**config.mk**
```make
export PLATFORM = asap7
export DESIGN_NAME = fp_normalize_seq
export DESIGN_NICKNAME = d
export VERILOG_FILES = /design/src/rtl/fp_normalize_seq.sv
export SDC_FILE = /design/constraint.sdc
export NUM_CORES = 1
export LEC_CHECK = 0
export CAP_MARGIN = 15
export CORE_MARGIN = 1.5
export CORE_UTILIZATION = 60
export CORNER = WC
export CTS_CLUSTER_DIAMETER = 50
export DETAILED_ROUTE_END_ITERATION = 10
export DONT_BUFFER_PORTS = 1
export PLACE_DENSITY_LB_ADDON = 0.15
export REMOVE_ABC_BUFFERS = 1
export SYNTH_ARGS = -nofsm -noshare
export SYNTH_HDL_FRONTEND = slang
export SYNTH_SLANG_ARGS = --single-unit
export TNS_END_PERCENT = 100
```
**constraint.sdc**
```tcl
# times in ps, capacitances in fF
create_clock -name CLK -period 670 [get_ports CLK]
set_input_delay 33.5 -clock CLK [delete_from_list [all_inputs] [get_ports CLK]]
set_output_delay 33.5 -clock CLK [all_outputs]
set_load 5 [all_outputs]
```
**src/rtl/fp_normalize_seq.sv**
```systemverilog
`timescale 1ns/1ps
// fp_normalize_seq: handshaked sequential normalizer / round-to-nearest-even
// for the FP datapath. The input is {carry, hidden, fraction, guard, sticky} with
// a biased exponent that has one headroom bit. The output is a packed
// exponent/fraction pair with overflow, denormal, zero and inexact flags.
// Optional build macro FP_NORM_LZC_EN: when it is defined, the left shift is
// done in a single NORM cycle using a leading-zero count. Otherwise one bit is
// shifted per cycle. Both builds give bit-identical results.
module fp_normalize_seq #(
  parameter int MB = 10,
  parameter int EB = 5
) (
  input  logic          CLK,
  input  logic          RST_N,
  input  logic          IN_VALID,
  output logic          IN_READY,
  input  logic          IN_SIGN,
  input  logic [MB+3:0] IN_MANT,
  input  logic [EB:0]   IN_EXP,
  output logic          OUT_VALID,
  input  logic          OUT_READY,
  output logic          OUT_SIGN,
  output logic [EB-1:0] OUT_EXP,
  output logic [MB-1:0] OUT_FRAC,
  output logic          OUT_OVF,
  output logic          OUT_UNF,
  output logic          OUT_ZERO,
  output logic          OUT_INEXACT
);

  localparam int MW = MB + 4;  // working mantissa width
  localparam int XW = EB + 2;  // working exponent width, wide enough to never wrap
  localparam logic [XW-1:0] EXP_MAX = XW'((1 << EB) - 1);

  typedef enum logic [1:0] {IDLE, NORM, ROUND, DONE} state_t;

  state_t          state_reg, state_next;
  logic            sign_reg;
  logic [MW-1:0]   m_reg, m_next;
  logic [XW-1:0]   e_reg, e_next;

  logic            guard, sticky, round_up, hidden, ovf;
  logic [MB+1:0]   sig_sum;
  logic [XW-1:0]   e_rnd;
  logic [EB-1:0]   exp_field;
  logic [MB-1:0]   frac_field;

  assign IN_READY  = (state_reg == IDLE);
  assign OUT_VALID = (state_reg == DONE);

`ifdef FP_NORM_LZC_EN
  logic [XW-1:0] lzc, shift_amt;

  // Leading-zero count below the carry bit, clamped so the exponent never drops below 1
  always_comb begin
    lzc = XW'(MW - 1);
    for (int i = 0; i < MW - 1; i++) begin
      if (m_reg[i]) lzc = XW'(MW - 2 - i);
    end
    shift_amt = (lzc < e_reg - XW'(1)) ? lzc : e_reg - XW'(1);
  end
`endif

  // Round-to-nearest-even on the normalised mantissa and build the packed fields
  always_comb begin
    guard      = m_reg[1];
    sticky     = m_reg[0];
    round_up   = guard & (sticky | m_reg[2]);
    sig_sum    = {1'b0, m_reg[MB+2:2]} + {{(MB+1){1'b0}}, round_up};
    e_rnd      = e_reg;
    hidden     = sig_sum[MB];
    frac_field = sig_sum[MB-1:0];
    if (sig_sum[MB+1]) begin
      // Mantissa rolled over 2.0: renormalise to 1.0 and bump the exponent
      hidden     = 1'b1;
      frac_field = '0;
      e_rnd      = e_reg + XW'(1);
    end
    // A denormal that rounds into the hidden bit has e=1, which becomes field 1 here
    exp_field = hidden ? e_rnd[EB-1:0] : '0;
    ovf       = (e_rnd >= EXP_MAX);
  end

  // Next-state and working-register update for the control FSM
  always_comb begin
    state_next = state_reg;
    m_next     = m_reg;
    e_next     = e_reg;
    case (state_reg)
      IDLE: begin
        if (IN_VALID) begin
          m_next     = IN_MANT;
          // A zero exponent field carries the same scale as exponent 1
          e_next     = (IN_EXP == '0) ? XW'(1) : {1'b0, IN_EXP};
          state_next = NORM;
        end
      end
      NORM: begin
        if (m_reg[MW-1]) begin
          // Carry set: shift right once, folding the bits shifted out into sticky
          m_next     = {1'b0, m_reg[MW-1:2], m_reg[1] | m_reg[0]};
          e_next     = e_reg + XW'(1);
          state_next = ROUND;
        end else if (m_reg == '0) begin
          e_next     = '0;
          state_next = ROUND;
        end
`ifdef FP_NORM_LZC_EN
        else begin
          m_next     = m_reg << shift_amt;
          e_next     = e_reg - shift_amt;
          state_next = ROUND;
        end
`else
        else if (m_reg[MW-2]) begin
          state_next = ROUND;
        end else if (e_reg <= XW'(1)) begin
          state_next = ROUND;
        end else begin
          m_next = {m_reg[MW-2:0], 1'b0};
          e_next = e_reg - XW'(1);
        end
`endif
      end
      ROUND:   state_next = DONE;
      DONE:    if (OUT_READY) state_next = IDLE;
      default: state_next = IDLE;
    endcase
  end

  // State register; reset discards any transaction in flight
  always_ff @(posedge CLK or negedge RST_N) begin
    if (!RST_N) state_reg <= IDLE;
    else        state_reg <= state_next;
  end

  // Working mantissa/exponent/sign registers
  always_ff @(posedge CLK or negedge RST_N) begin
    if (!RST_N) begin
      m_reg    <= '0;
      e_reg    <= '0;
      sign_reg <= 1'b0;
    end else begin
      m_reg <= m_next;
      e_reg <= e_next;
      if (state_reg == IDLE && IN_VALID) sign_reg <= IN_SIGN;
    end
  end

  // Output registers are loaded in ROUND and held through DONE
  always_ff @(posedge CLK or negedge RST_N) begin
    if (!RST_N) begin
      OUT_SIGN    <= 1'b0;
      OUT_EXP     <= '0;
      OUT_FRAC    <= '0;
      OUT_OVF     <= 1'b0;
      OUT_UNF     <= 1'b0;
      OUT_ZERO    <= 1'b0;
      OUT_INEXACT <= 1'b0;
    end else if (state_reg == ROUND) begin
      OUT_SIGN    <= sign_reg;
      OUT_EXP     <= ovf ? '1 : exp_field;
      OUT_FRAC    <= ovf ? '0 : frac_field;
      OUT_OVF     <= ovf;
      OUT_UNF     <= !ovf && (exp_field == '0) && (frac_field != '0);
      OUT_ZERO    <= !ovf && (exp_field == '0) && (frac_field == '0);
      OUT_INEXACT <= guard | sticky;
    end
  end

endmodule

```
; Word level (Yosys, flattened, before mapping)
; Index checks and enable logic that the tools add are counted.
[word_totals]
mem_bits_rw = 0
romBits = 0
output_inout_bits = 22
ff_bits = 44
in_bits = 25
latchBits = 0
n_memories = 0
[classes]
bitwise = 3
mux = 26
multipliers = 0
magnitude_cmp = 2
div = 0
n_reduce_logical = 17
shifts = 0
add_sub_neg = 3
eq_ne = 11
[ops]
columns = op, count
row1 = 13-bit 2-to-1 mux, 4
row2 = 7-bit 2-to-1 mux, 6
row3 = 14-bit one-hot mux with 2 select lines, 1
row4 = 10-bit 2-to-1 mux, 2
row5 = 14-bit logical NOT, 1
row6 = 14-bit 2-to-1 mux, 1
row7 = 7-bit one-hot mux with 2 select lines, 1
row8 = 11-bit by 1-bit adder with 12-bit output, 1
row9 = 2-bit 2-to-1 mux, 6
row10 = 10-bit logical NOT, 1
row11 = 5-bit 2-to-1 mux, 2
row12 = 10-bit nonzero test, 1
row13 = "3-bit != test, second input constant", 3
row14 = "4-bit != test, second input constant", 2
row15 = 2-bit one-hot mux with 4 select lines, 1
row16 = "7-bit by 1-bit adder with 7-bit output, second input constant", 1
row17 = "7-bit by 5-bit >= comparator with 1-bit output, second input constant", 1
row18 = "7-bit by 1-bit <= comparator with 1-bit output, second input constant", 1
row19 = "7-bit by 1-bit subtractor with 7-bit output, second input constant", 1
row20 = 6-bit logical NOT, 1
row21 = 6-bit 2-to-1 mux, 1
row22 = 3-bit AND reduction, 2
row23 = 5-bit logical NOT, 1
row24 = "5-bit != test, second input constant", 1
row25 = 14 further kinds, 19

; Logic depth before layout (Yosys ltp)
; Gate-level depths: netlist of the first run.
[depth]
word_depth = 8
depth_mapped = 9
ltp_nobuf = 6

; Worst setup path before layout of the first run
; OpenSTA, ideal clock, no wires.
[synth_path]
path_kind = register to register
startpoint = register m_reg[5]
endpoint = register OUT_UNF
synth_period_minus_slack_ps = 590.7
required_time_ps = 630.2
setup_slack_ps = 79.3
setup_ps = 39.8
arrival_time_ps = 550.9
stages_incl_launch_ff = 10
cell_sequence = DFFASRHQNx1 > BUFx6f > OR5x1 > BUFx6f > OR4x1 > BUFx3 > XNOR2x1 > AO32x2 > OR5x1 > OAI22x1
[synth_via]
elab_chain_len = 6
[synth_lines]
columns = element, line
row1 = start: declaration, 39  ; logic [MW-1:0] m_reg, m_next;
row2 = start signal: assignment, 144  ; m_reg <= m_next;
row3 = 11-bit by 1-bit adder with 12-bit output *, 69  ; sig_sum = {1'b0, m_reg[MB+2:2]} + {{(MB+1){1'b0}}, round_up};
row4 = 7-bit 2-to-1 mux / 1-bit 2-to-1 mux (equally long branches), 73  ; if (sig_sum[MB+1]) begin
row5 = 7-bit by 5-bit >= comparator with 1-bit output / 5-bit 2-to-1 mux (equally long branches), "81, 80"
row6 = 1-bit logical NOT / 5-bit logical NOT (equally long branches), 165  ; OUT_UNF <= !ovf && (exp_field == '0) && (frac_field != '0);
row7 = 1-bit logical AND, 165
row8 = 1-bit logical AND *, 165
row9 = end signal: assignment, 165
row10 = end: declaration, 26  ; output logic OUT_UNF,
; Every way passes the cells marked *; elsewhere a longest branch is shown, timed or not.
; A chain may end at the register's enable or synchronous reset.

; Worst setup path after layout of the first run
; Same ends and word-level chain as after synthesis.

==> impl_metrics.py, run 1 <==
metrics = {
    "placement": {
        "hpwlAfterDp_um": 681,
        "dp_cells": 445,
        "gp_congestion": 0.548,
        "port_buffers": 0,
    },
    "synthesis": {
        "synth_top_area_share_pct": 36.0,
        "synth.avg_cell_area_sq_um": 0.129,
        "yosys-top-cells-count": "44 x DFFASRHQNx1, 39 x INVx1, 36 x BUFx2, 30 x AO21x1, 22 x NOR2x1",
        "synth_area_sq_um": 46.3,
        "dominantRegCellSynth": "DFFASRHQNx1",
        "synth_cell_types": 39,
        "synth_top_cell_by_area": "DFFASRHQNx1",
        "async_flop_share_pct": 100,
        "synth_seq_cells": 44,
        "synth_compound_area_share_pct": 26.1,
        "synth_cells": 360,
        "post-synth-top-count-cell": "DFFASRHQNx1",
        "synthSimpleGateAreaFrac_pct": 24.0,
        "synth_xor_area_share_pct": 2.46,
        "ys_seq_area_share_pct": 36.0,
        "synth_comb_area_leader": "compound AO/OA/AOI/OAI gates",
        "synthAdderAreaFrac_pct": 0,
        "yosys_warnings": 1,
        "synth.area.top_cells": "DFFASRHQNx1 36%, AO21x1 5.7%, BUFx2 5.7%",
    },
    "outcome": {
        "outcome": "completed",
    },
    "clock_network": {
        "cts-root-buf": "BUFx2",
        "numCtsBuffers": 5,
        "clock_sinks": 44,
        "htree_levels": 2,
        "cts_tree": "done",
        "clkSlewWorstSetupHoldPaths_ps": 72,
        "postCtsHoldBufs": 39,
        "cts_max_path_buffers": 2,
        "cts_setup_buffers": 0,
        "clk_latency_ps": 86,
    },
    "setup_path": {
        "crit_required_ps": 723,
        "crit_top_cell": "OR5x1",
        "endpoint_kind": "flip-flop",
        "cp_max_fo": 10,
        "cp_data_arrival_time_ps": 665,
        "path_cells": "OR5x1 > OR4x1 > BUFx2 > XNOR2x1 > AO32x2 > OR5x1 > OAI22x1",
        "r2r-start": "m_reg[5]",
        "r2r_slack_ps": 58,
        "r2r-end": "OUT_UNF",
        "crit_type": "reg2reg",
        "critPathMaxStageDelay_ps": 114,
        "slowest_stage": "OR5x1",
        "rr_worst_depth": 7,
        "start_kind": "flip-flop",
    },
    "drt": {
        "vias": 3472,
        "first_iter_violations": 85,
        "ant_nets": 0,
        "drc": 0,
        "finalWirelength_um": 938,
        "drtPass1Iterations": 4,
        "avgRoutedWirePerCell_um": 1.90,
        "avgViaCountPerCell": 7.03,
    },
    "sta": {
        "worstMarginPinSlew_ps": 182,
        "timing.hold.ws_ps": 1.43,
        "slew_headroom_pct": 43.1,
        "fin_skew_ps": 9.97,
        "drv_slew": 0,
        "setup_viol": 0,
        "period_share_pct": 91.3,
        "setup_tns_ps": 0,
        "rsz0062_at_grt": "false",
        "hold_viol": 0,
        "period_minus_slack_ps": 612,
        "fmax_ghz": 1.63,
    },
    "cells_and_area": {
        "antennaDiodeCount": 0,
        "regArea_sq_um": 16.7,
        "final_nets": 454,
        "finalNonFillerCells": 494,
        "utilization_pct": 68.7,
        "final.fill_count": 431,
        "syn_to_final_growth_pct": 12.2,
        "largest_register_ffs": 14,
        "multiInputGateArea_sq_um": 24.3,
        "layout-drive-gt1-share_pct": 30.5,
    },
    "grt": {
        "grt_usage_pct": 8.42,
        "grt_pass1_wl_um": 1540,
        "grt-ovfl-total": 0,
        "grt_pass1_vias": 3195,
        "grt_max_degree": 45,
    },
    "power": {
        "power_density_nw_per_um2": 8240,
        "p_leak_nw": 478,
        "ir_worst_vdd_mv": 2.35,
    },
    "floorplan": {
        "start_util_pct": 61.2,
        "fp.coreArea_sq_um": 75.6,
        "die_x_um": 11.8,
        "io_pins": 47,
        "rows": 32,
        "dieArea_sq_um": 139,
        "die_y_um": 11.8,
    },
    "worst_hold_path": {
        "min_path_type": "in2async",
    },
    "job": {
        "maxCapViolCount": 0,
    },
}
through the flow:
step	power (mW)	setup WS, ps	instance area, sq um
after floorplan	0.347	10.7	44.7
after global placement	0.386	80.8	48.1
after detailed placement	0.388	73.8	48.1
after CTS	0.427	61.5	51.8
after global routing	0.445	43.2	51.9
final	0.428	58.2	51.9
logic make-up (layout without fill, tap and decap cells):
group	count (synthesis)	after routing
buf+inv	83	110
flops	44	44
compound gates	105	105
other cells	1	44
xor+xnor	7	7
simple gates	120	120
layer usage:
| metal | share of wire [%] | GRT usage (%) | wire [um] | vias to the layer above |
|---|---|---|---|---|
| M5 | 3.2 | 1.89 | 30 | 0 |
| M4 | 11 | 2.50 | 106 | 25 |
| M2 | 37 | 19.7 | 347 | 1891 |
| M3 | 48 | 16.9 | 454 | 225 |
| M7 | 0 | 0 | 0 | - |
| M6 | 0 | 0 | 0 | 0 |
| M1 | - | - | - | 1331 |
power breakdown:
part / total [mW] / internal (mW) / switching, mW
logic: 0.280 / 0.117 / 0.163
registers: 0.117 / 0.0987 / 0.0184
clock network: 0.0301 / 0.00823 / 0.0218
total: 0.428 / 0.224 / 0.203
cell usage in the layout, fill, tap and decap left out, types with 6 or more instances in the layout:
master and n:
OAI22x1 14, OA211x2 6, TIEHIx1 44, BUFx2 64, AO21x1 30, OR4x1 6
NOR2x1 22, OAI21x1 13, NAND2x1 19, OA21x2 11, AO32x1 10, INVx1 39
OR3x1 14, DFFASRHQNx1 44, AND2x2 21, AND3x1 15
area by class of cell:
| cell class | instances | share of cell area [%] |
|---|---|---|
| clock buffers | 5 | 0.702 |
| flip-flops and latches | 44 | 32.1 |
| tie cells | 44 | 3.71 |
| multi-input cells | 232 | 46.8 |
| repair buffers | 62 | 9.13 |
| inverters | 40 | 3.40 |
| clock inverters | 3 | 0.534 |
| well taps | 64 | 3.60 |
worst max-delay path by stage:
stage / depth (start not counted) / to / from / slack (ps)
6_report: 7 / OUT_UNF / m_reg[5] / 58
5_1_grt: 7 / OUT_UNF / m_reg[5] / 43
4_1_cts: 7 / OUT_UNF / m_reg[5] / 62
3_5_place_dp: 7 / OUT_UNF / m_reg[5] / 74
3_3_place_gp: 7 / OUT_ZERO / m_reg[5] / 81
2_1_floorplan: 6 / OUT_UNF / m_reg[2] / 11
worst max-delay path, delay by kind of cell (launching register included):
| family | cells | cell delay (ps) |
|---|---|---|
| XOR/XNOR | 1 | 47 |
| flip-flops | 1 | 106 |
| AO/OA/AOI/OAI | 2 | 102 |
| AND/OR/NAND/NOR | 3 | 265 |
| buffers and inverters | 1 | 57 |
Note: power is estimated with default switching activity, not from simulation.
==> run 2: changes to the inputs <==
- CORE_MARGIN: 1.5 -> 1
==> run 2 against run 1 <==
Compared with the run above: die area fell by 16%; flip-flop and latch count unchanged; clock power is 3% lower; sequential share of layout area about the same; count of clock-buffer cells in the layout unchanged; critical endpoint unchanged; setup slack got worse by 2.8 ps.
==> impl_metrics.py, run 2 (same netlist as run 1, synthesis figures left out) <==
metrics = {
    "outcome": {
        "outcome": "completed",
    },
    "drt": {
        "avgViaCountPerCell": 7.10,
        "ant_nets": 0,
        "drtPass1Iterations": 4,
        "avgRoutedWirePerCell_um": 1.87,
        "vias": 3498,
        "first_iter_violations": 115,
        "drc": 0,
        "finalWirelength_um": 923,
    },
    "clock_network": {
        "cts_tree": "done",
        "htree_levels": 2,
        "clk_latency_ps": 84,
        "cts-root-buf": "BUFx2",
        "cts_max_path_buffers": 2,
        "clock_sinks": 44,
        "clkSlewWorstSetupHoldPaths_ps": 69,
        "numCtsBuffers": 5,
    },
    "grt": {
        "grt-ovfl-total": 0,
        "use_m4_pct": 2.46,
        "grt_max_degree": 45,
        "use_m2_pct": 23.8,
        "grt_usage_pct": 10.2,
        "grt_pass1_wl_um": 1510,
        "top_usage_layer": "M2",
        "gr-usage-m3_pct": 21.0,
        "grt_pass1_vias": 3206,
    },
    "setup_path": {
        "worst-path-buf-inv": 1,
        "start_kind": "flip-flop",
        "cp_data_arrival_time_ps": 666,
        "crit_required_ps": 721,
        "crit_type": "reg2reg",
        "path_cells": "OR5x1 > OR4x1 > BUFx2 > XNOR2x1 > AO32x2 > OR5x1 > OAI22x1",
        "cpLargestDelayFamily": "simple AND/OR/NAND/NOR gates",
        "crit_top_cell": "OR5x1",
        "critPathMaxStageDelay_ps": 114,
        "crit_cells": 7,
        "endpoint_kind": "flip-flop",
        "rr_worst_depth": 7,
        "slowest_stage": "OR5x1",
        "cp_max_fo": 10,
    },
    "job": {
        "maxCapViolCount": 0,
    },
    "sta": {
        "period_share_pct": 91.7,
        "setup_viol": 0,
        "worstMarginPinSlew_ps": 181,
        "final.setup.worst_slack_ps": 55.4,
        "slew_headroom_pct": 43.4,
        "rsz0062_at_grt": "false",
        "fmax_ghz": 1.63,
        "fin_skew_ps": 9.46,
        "setup_tns_ps": 0,
        "drv_slew": 0,
        "hold_viol": 0,
        "period_minus_slack_ps": 615,
    },
    "placement": {
        "port_buffers": 0,
        "gp_congestion": 0.539,
        "postPlaceCellArea_sq_um": 48.2,
        "pre_cts_ws_ps": 69.3,
        "dp_cells": 446,
        "hpwlAfterDp_um": 683,
    },
    "cells_and_area": {
        "final_common_cell": "BUFx2",
        "antennaDiodeCount": 0,
        "final_nets": 453,
        "final_cell_mix": "63 x BUFx2, 44 x DFFASRHQNx1, 44 x TIEHIx1",
        "layout-drive-gt1-share_pct": 30.3,
        "finalNonFillerCells": 493,
        "largest_register_ffs": 14,
        "syn_to_final_growth_pct": 12.0,
        "design_area_sq_um": 51.8,
    },
    "floorplan": {
        "io_pins": 47,
        "die_x_um": 10.8,
        "fp.coreArea_sq_um": 75.6,
        "start_util_pct": 61.2,
        "dieArea_sq_um": 116,
        "die_y_um": 10.8,
        "rows": 32,
    },
    "power": {
        "power_density_nw_per_um2": 8250,
        "finalPower_mw": 0.428,
        "p_leak_nw": 477,
        "ir_worst_vdd_mv": 2.77,
    },
    "worst_hold_path": {
        "min_path_type": "in2async",
    },
}
==> run 2: worst paths after layout <==
kind                             start      endpoint  slack (ps)
min in group CLK             OUT_READY  state_reg[1]           9
setup reg to reg              m_reg[5]       OUT_UNF          55
setup / recovery              m_reg[5]       OUT_UNF          55
hold / removal                   RST_N   OUT_FRAC[0]           6
hold reg to reg            OUT_INEXACT   OUT_INEXACT          82
max in group asynchronous        RST_N  state_reg[1]         615
==> run 2: area by class of cell <==
class / count / area, sq um
fill: 433 / 23.8
tie: 44 / 1.92
clock buffer: 5 / 0.365
inverter: 40 / 1.76
sequential: 44 / 16.7
multi-input combinational: 232 / 24.3
timing repair buffer: 61 / 4.67
tap: 64 / 1.87
clock inverter: 3 / 0.277
==> run 2: routing by layer <==
metal / share of wire, % / wire length [um]
M7: 0 / 0
M6: 0 / 0
M5: 2.8 / 26
M4: 12 / 107
M3: 50 / 466
M2: 35 / 323
==> run 2: stage by stage <==
step | hold slack, ps | utilization [%]
2_1_floorplan | 5.25 | -
3_3_place_gp | 6.57 | 63.8
3_5_place_dp | 6.33 | 63.8
4_1_cts | 0.0814 | 68.4
5_1_grt | 2.35 | 68.6
6_report | 5.53 | 68.6
==> run 2: timing repair <==
item,CTS,global route
setup buffers,0,0
hold endpoints to repair,66,3
hold buffers,37,2
==> run 2: power by group <==
part,leakage (nW),total (mW),internal (mW),switching [mW]
Clock,9.31,0.0292,0.00820,0.0210
Sequential,102,0.120,0.0987,0.0214
Combinational,366,0.278,0.117,0.161
Total,477,0.428,0.223,0.204
==> run 2: worst register-to-register path, stage delays in order (launching register included) <==
cell	delay, ps
DFFASRHQNx1	106
OR5x1	114
OR4x1	75
BUFx2	57
XNOR2x1	47
AO32x2	74
OR5x1	79
OAI22x1	29
==> run 3: changes to the inputs <==
- PLACE_DENSITY: not set -> 0.81
- PLACE_DENSITY_LB_ADDON: 0.15 -> not set
==> run 3 against run 2 <==
Compared with the run above: flip-flop and latch count stayed put; global-route usage is 0.39 points lower; cell area is 1.5% lower; register-to-register slack better by 10 ps; total power is 2.2% lower; sequential share of layout area is 0.50 points higher; die area stayed put; clock skew is 0.56 ps lower; first-iteration DRC count is 30% higher; sequential power hardly changed; hold slack worse by 0.57 ps; critical path type unchanged; critical endpoint unchanged.
==> impl_metrics.py, run 3 (same netlist as run 1, synthesis figures left out) <==
metrics = {
    "floorplan": {
        "die_x_um": 10.8,
        "die_y_um": 10.8,
        "io_pins": 47,
        "dieArea_sq_um": 116,
        "start_util_pct": 61.2,
        "fp.coreArea_sq_um": 75.6,
        "rows": 32,
    },
    "setup_path": {
        "r2r-end": "OUT_UNF",
        "r2r_slack_ps": 66,
        "cp_max_fo": 10,
        "start_kind": "flip-flop",
        "path_cells": "OR5x1 > OR4x1 > BUFx2 > XNOR2x1 > AO32x2 > OR5x1 > OAI22x1",
        "slowest_stage": "OR5x1",
        "cp_data_arrival_time_ps": 656,
        "endpoint_kind": "flip-flop",
        "rr_worst_depth": 7,
        "critPathMaxStageDelay_ps": 113,
        "crit_type": "reg2reg",
        "r2r-start": "m_reg[5]",
        "crit_top_cell": "OR5x1",
        "crit_required_ps": 721,
    },
    "grt": {
        "grt_usage_pct": 9.78,
        "grt_pass1_wl_um": 1460,
        "grt_max_degree": 45,
        "use_m4_pct": 2.64,
        "grt_pass1_vias": 3168,
        "grt-ovfl-total": 0,
        "use_m2_pct": 22.9,
        "top_usage_layer": "M2",
        "gr-usage-m3_pct": 19.9,
    },
    "cells_and_area": {
        "final_nets": 446,
        "largest_register_ffs": 14,
        "finalNonFillerCells": 484,
        "syn_to_final_growth_pct": 10.3,
        "final_cell_mix": "57 x BUFx2, 44 x DFFASRHQNx1, 44 x TIEHIx1",
        "layout-drive-gt1-share_pct": 28.8,
        "antennaDiodeCount": 0,
        "final.fill_count": 412,
        "final_common_cell": "BUFx2",
    },
    "placement": {
        "port_buffers": 0,
        "dp_cells": 443,
        "hpwlAfterDp_um": 656,
        "gp_congestion": 0.558,
    },
    "clock_network": {
        "numCtsBuffers": 5,
        "cts_tree": "done",
        "htree_levels": 2,
        "postCtsHoldBufs": 32,
        "cts_setup_buffers": 0,
        "clock_sinks": 44,
        "cts-root-buf": "BUFx2",
        "clk_latency_ps": 82,
        "clkSlewWorstSetupHoldPaths_ps": 59,
        "cts_max_path_buffers": 2,
    },
    "drt": {
        "first_iter_violations": 149,
        "ant_nets": 0,
        "drc": 0,
        "vias": 3469,
        "avgRoutedWirePerCell_um": 1.87,
        "drtPass1Iterations": 3,
        "finalWirelength_um": 903,
        "avgViaCountPerCell": 7.17,
    },
    "worst_hold_path": {
        "holdPathStages": 4,
        "min_to": "m_reg[12]",
        "min_from": "IN_MANT[12]",
        "min_path_type": "in2reg",
    },
    "outcome": {
        "outcome": "completed",
    },
    "power": {
        "p_switching_mw": 0.199,
        "combinationalPowerShare_pct": 64.8,
        "p_int_mw": 0.219,
        "p_sw_share_pct": 47.6,
        "power_frac_clock_pct": 6.0,
        "finalPower_mw": 0.418,
        "p_leak_nw": 463,
        "ir_worst_vdd_mv": 2.35,
        "seq_power_share_pct": 29.2,
        "power_density_nw_per_um2": 8200,
    },
    "sta": {
        "setup_tns_ps": 0,
        "rsz0062_at_grt": "false",
        "drv_slew": 0,
        "hold_viol": 0,
        "slew_headroom_pct": 45.4,
        "fin_skew_ps": 8.90,
        "period_minus_slack_ps": 604,
        "worstMarginPinSlew_ps": 175,
        "setup_viol": 0,
        "period_share_pct": 90.2,
        "fmax_ghz": 1.65,
    },
    "job": {
        "maxCapViolCount": 0,
    },
}
run 3: how the worst max path moves through the flow:
| stage | startpoint | endpoint | slack [ps] | cells past startpoint |
|---|---|---|---|---|
| final | m_reg[5] | OUT_UNF | 66 | 7 |
| after floorplan | m_reg[2] | OUT_UNF | 11 | 6 |
| after global routing | m_reg[4] | OUT_ZERO | 49 | 7 |
| after CTS | m_reg[5] | OUT_UNF | 67 | 7 |
| after global placement | m_reg[5] | OUT_ZERO | 86 | 7 |
| after detailed placement | m_reg[5] | OUT_UNF | 76 | 7 |
run 3: final cells by class:
type | instances | area, sq um | area share (%)
clock inverter | 1 | 0.0729 | 0.143
inverter | 40 | 1.76 | 3.46
multi-input combinational | 232 | 24.3 | 47.6
tie | 44 | 1.92 | 3.77
sequential | 44 | 16.7 | 32.7
timing repair buffer | 54 | 4.08 | 8.00
clock buffer | 5 | 0.365 | 0.714
tap | 64 | 1.87 | 3.66
run 3: power groups by stage:
stage / combinational, mW / clock, mW / sequential, mW
4_1_cts: 0.269 / 0.0253 / 0.122
6_report: 0.271 / 0.0252 / 0.122
3_5_place_dp: 0.261 / 0 / 0.124
3_3_place_gp: 0.258 / 0 / 0.123
5_1_grt: 0.283 / 0.0270 / 0.124
2_1_floorplan: 0.203 / 0 / 0.144
run 3: per-stage QoR:
step                      hold slack [ps]  instance area [sq um]  util, %  worst slack (ps)
after floorplan                      5.25                   44.7        -              10.7
after global placement               6.76                   47.9     63.4              85.7
after detailed placement             6.57                   47.9     63.4              76.4
after CTS                            1.03                   50.8     67.2              66.5
after global routing                0.357                   51.0     67.5              48.8
final                                4.95                   51.0     67.5              65.7
run 3: critical path: cells and delay by family (launching register included):
family                    cells  cell delay [ps]
and+or+nand+nor               3              263
xor gates and xnor gates      1               46
buffers and inverters         1               57
DFF                           1              105
AOI/OAI and AO/OA             2              101
run 3: layer usage:
metal  part of all wire [%]  wire length, um
M7                        0                0
M5                      3.0               27
M4                       13              117
M3                       49              444
M2                       35              314
M6                        0                0
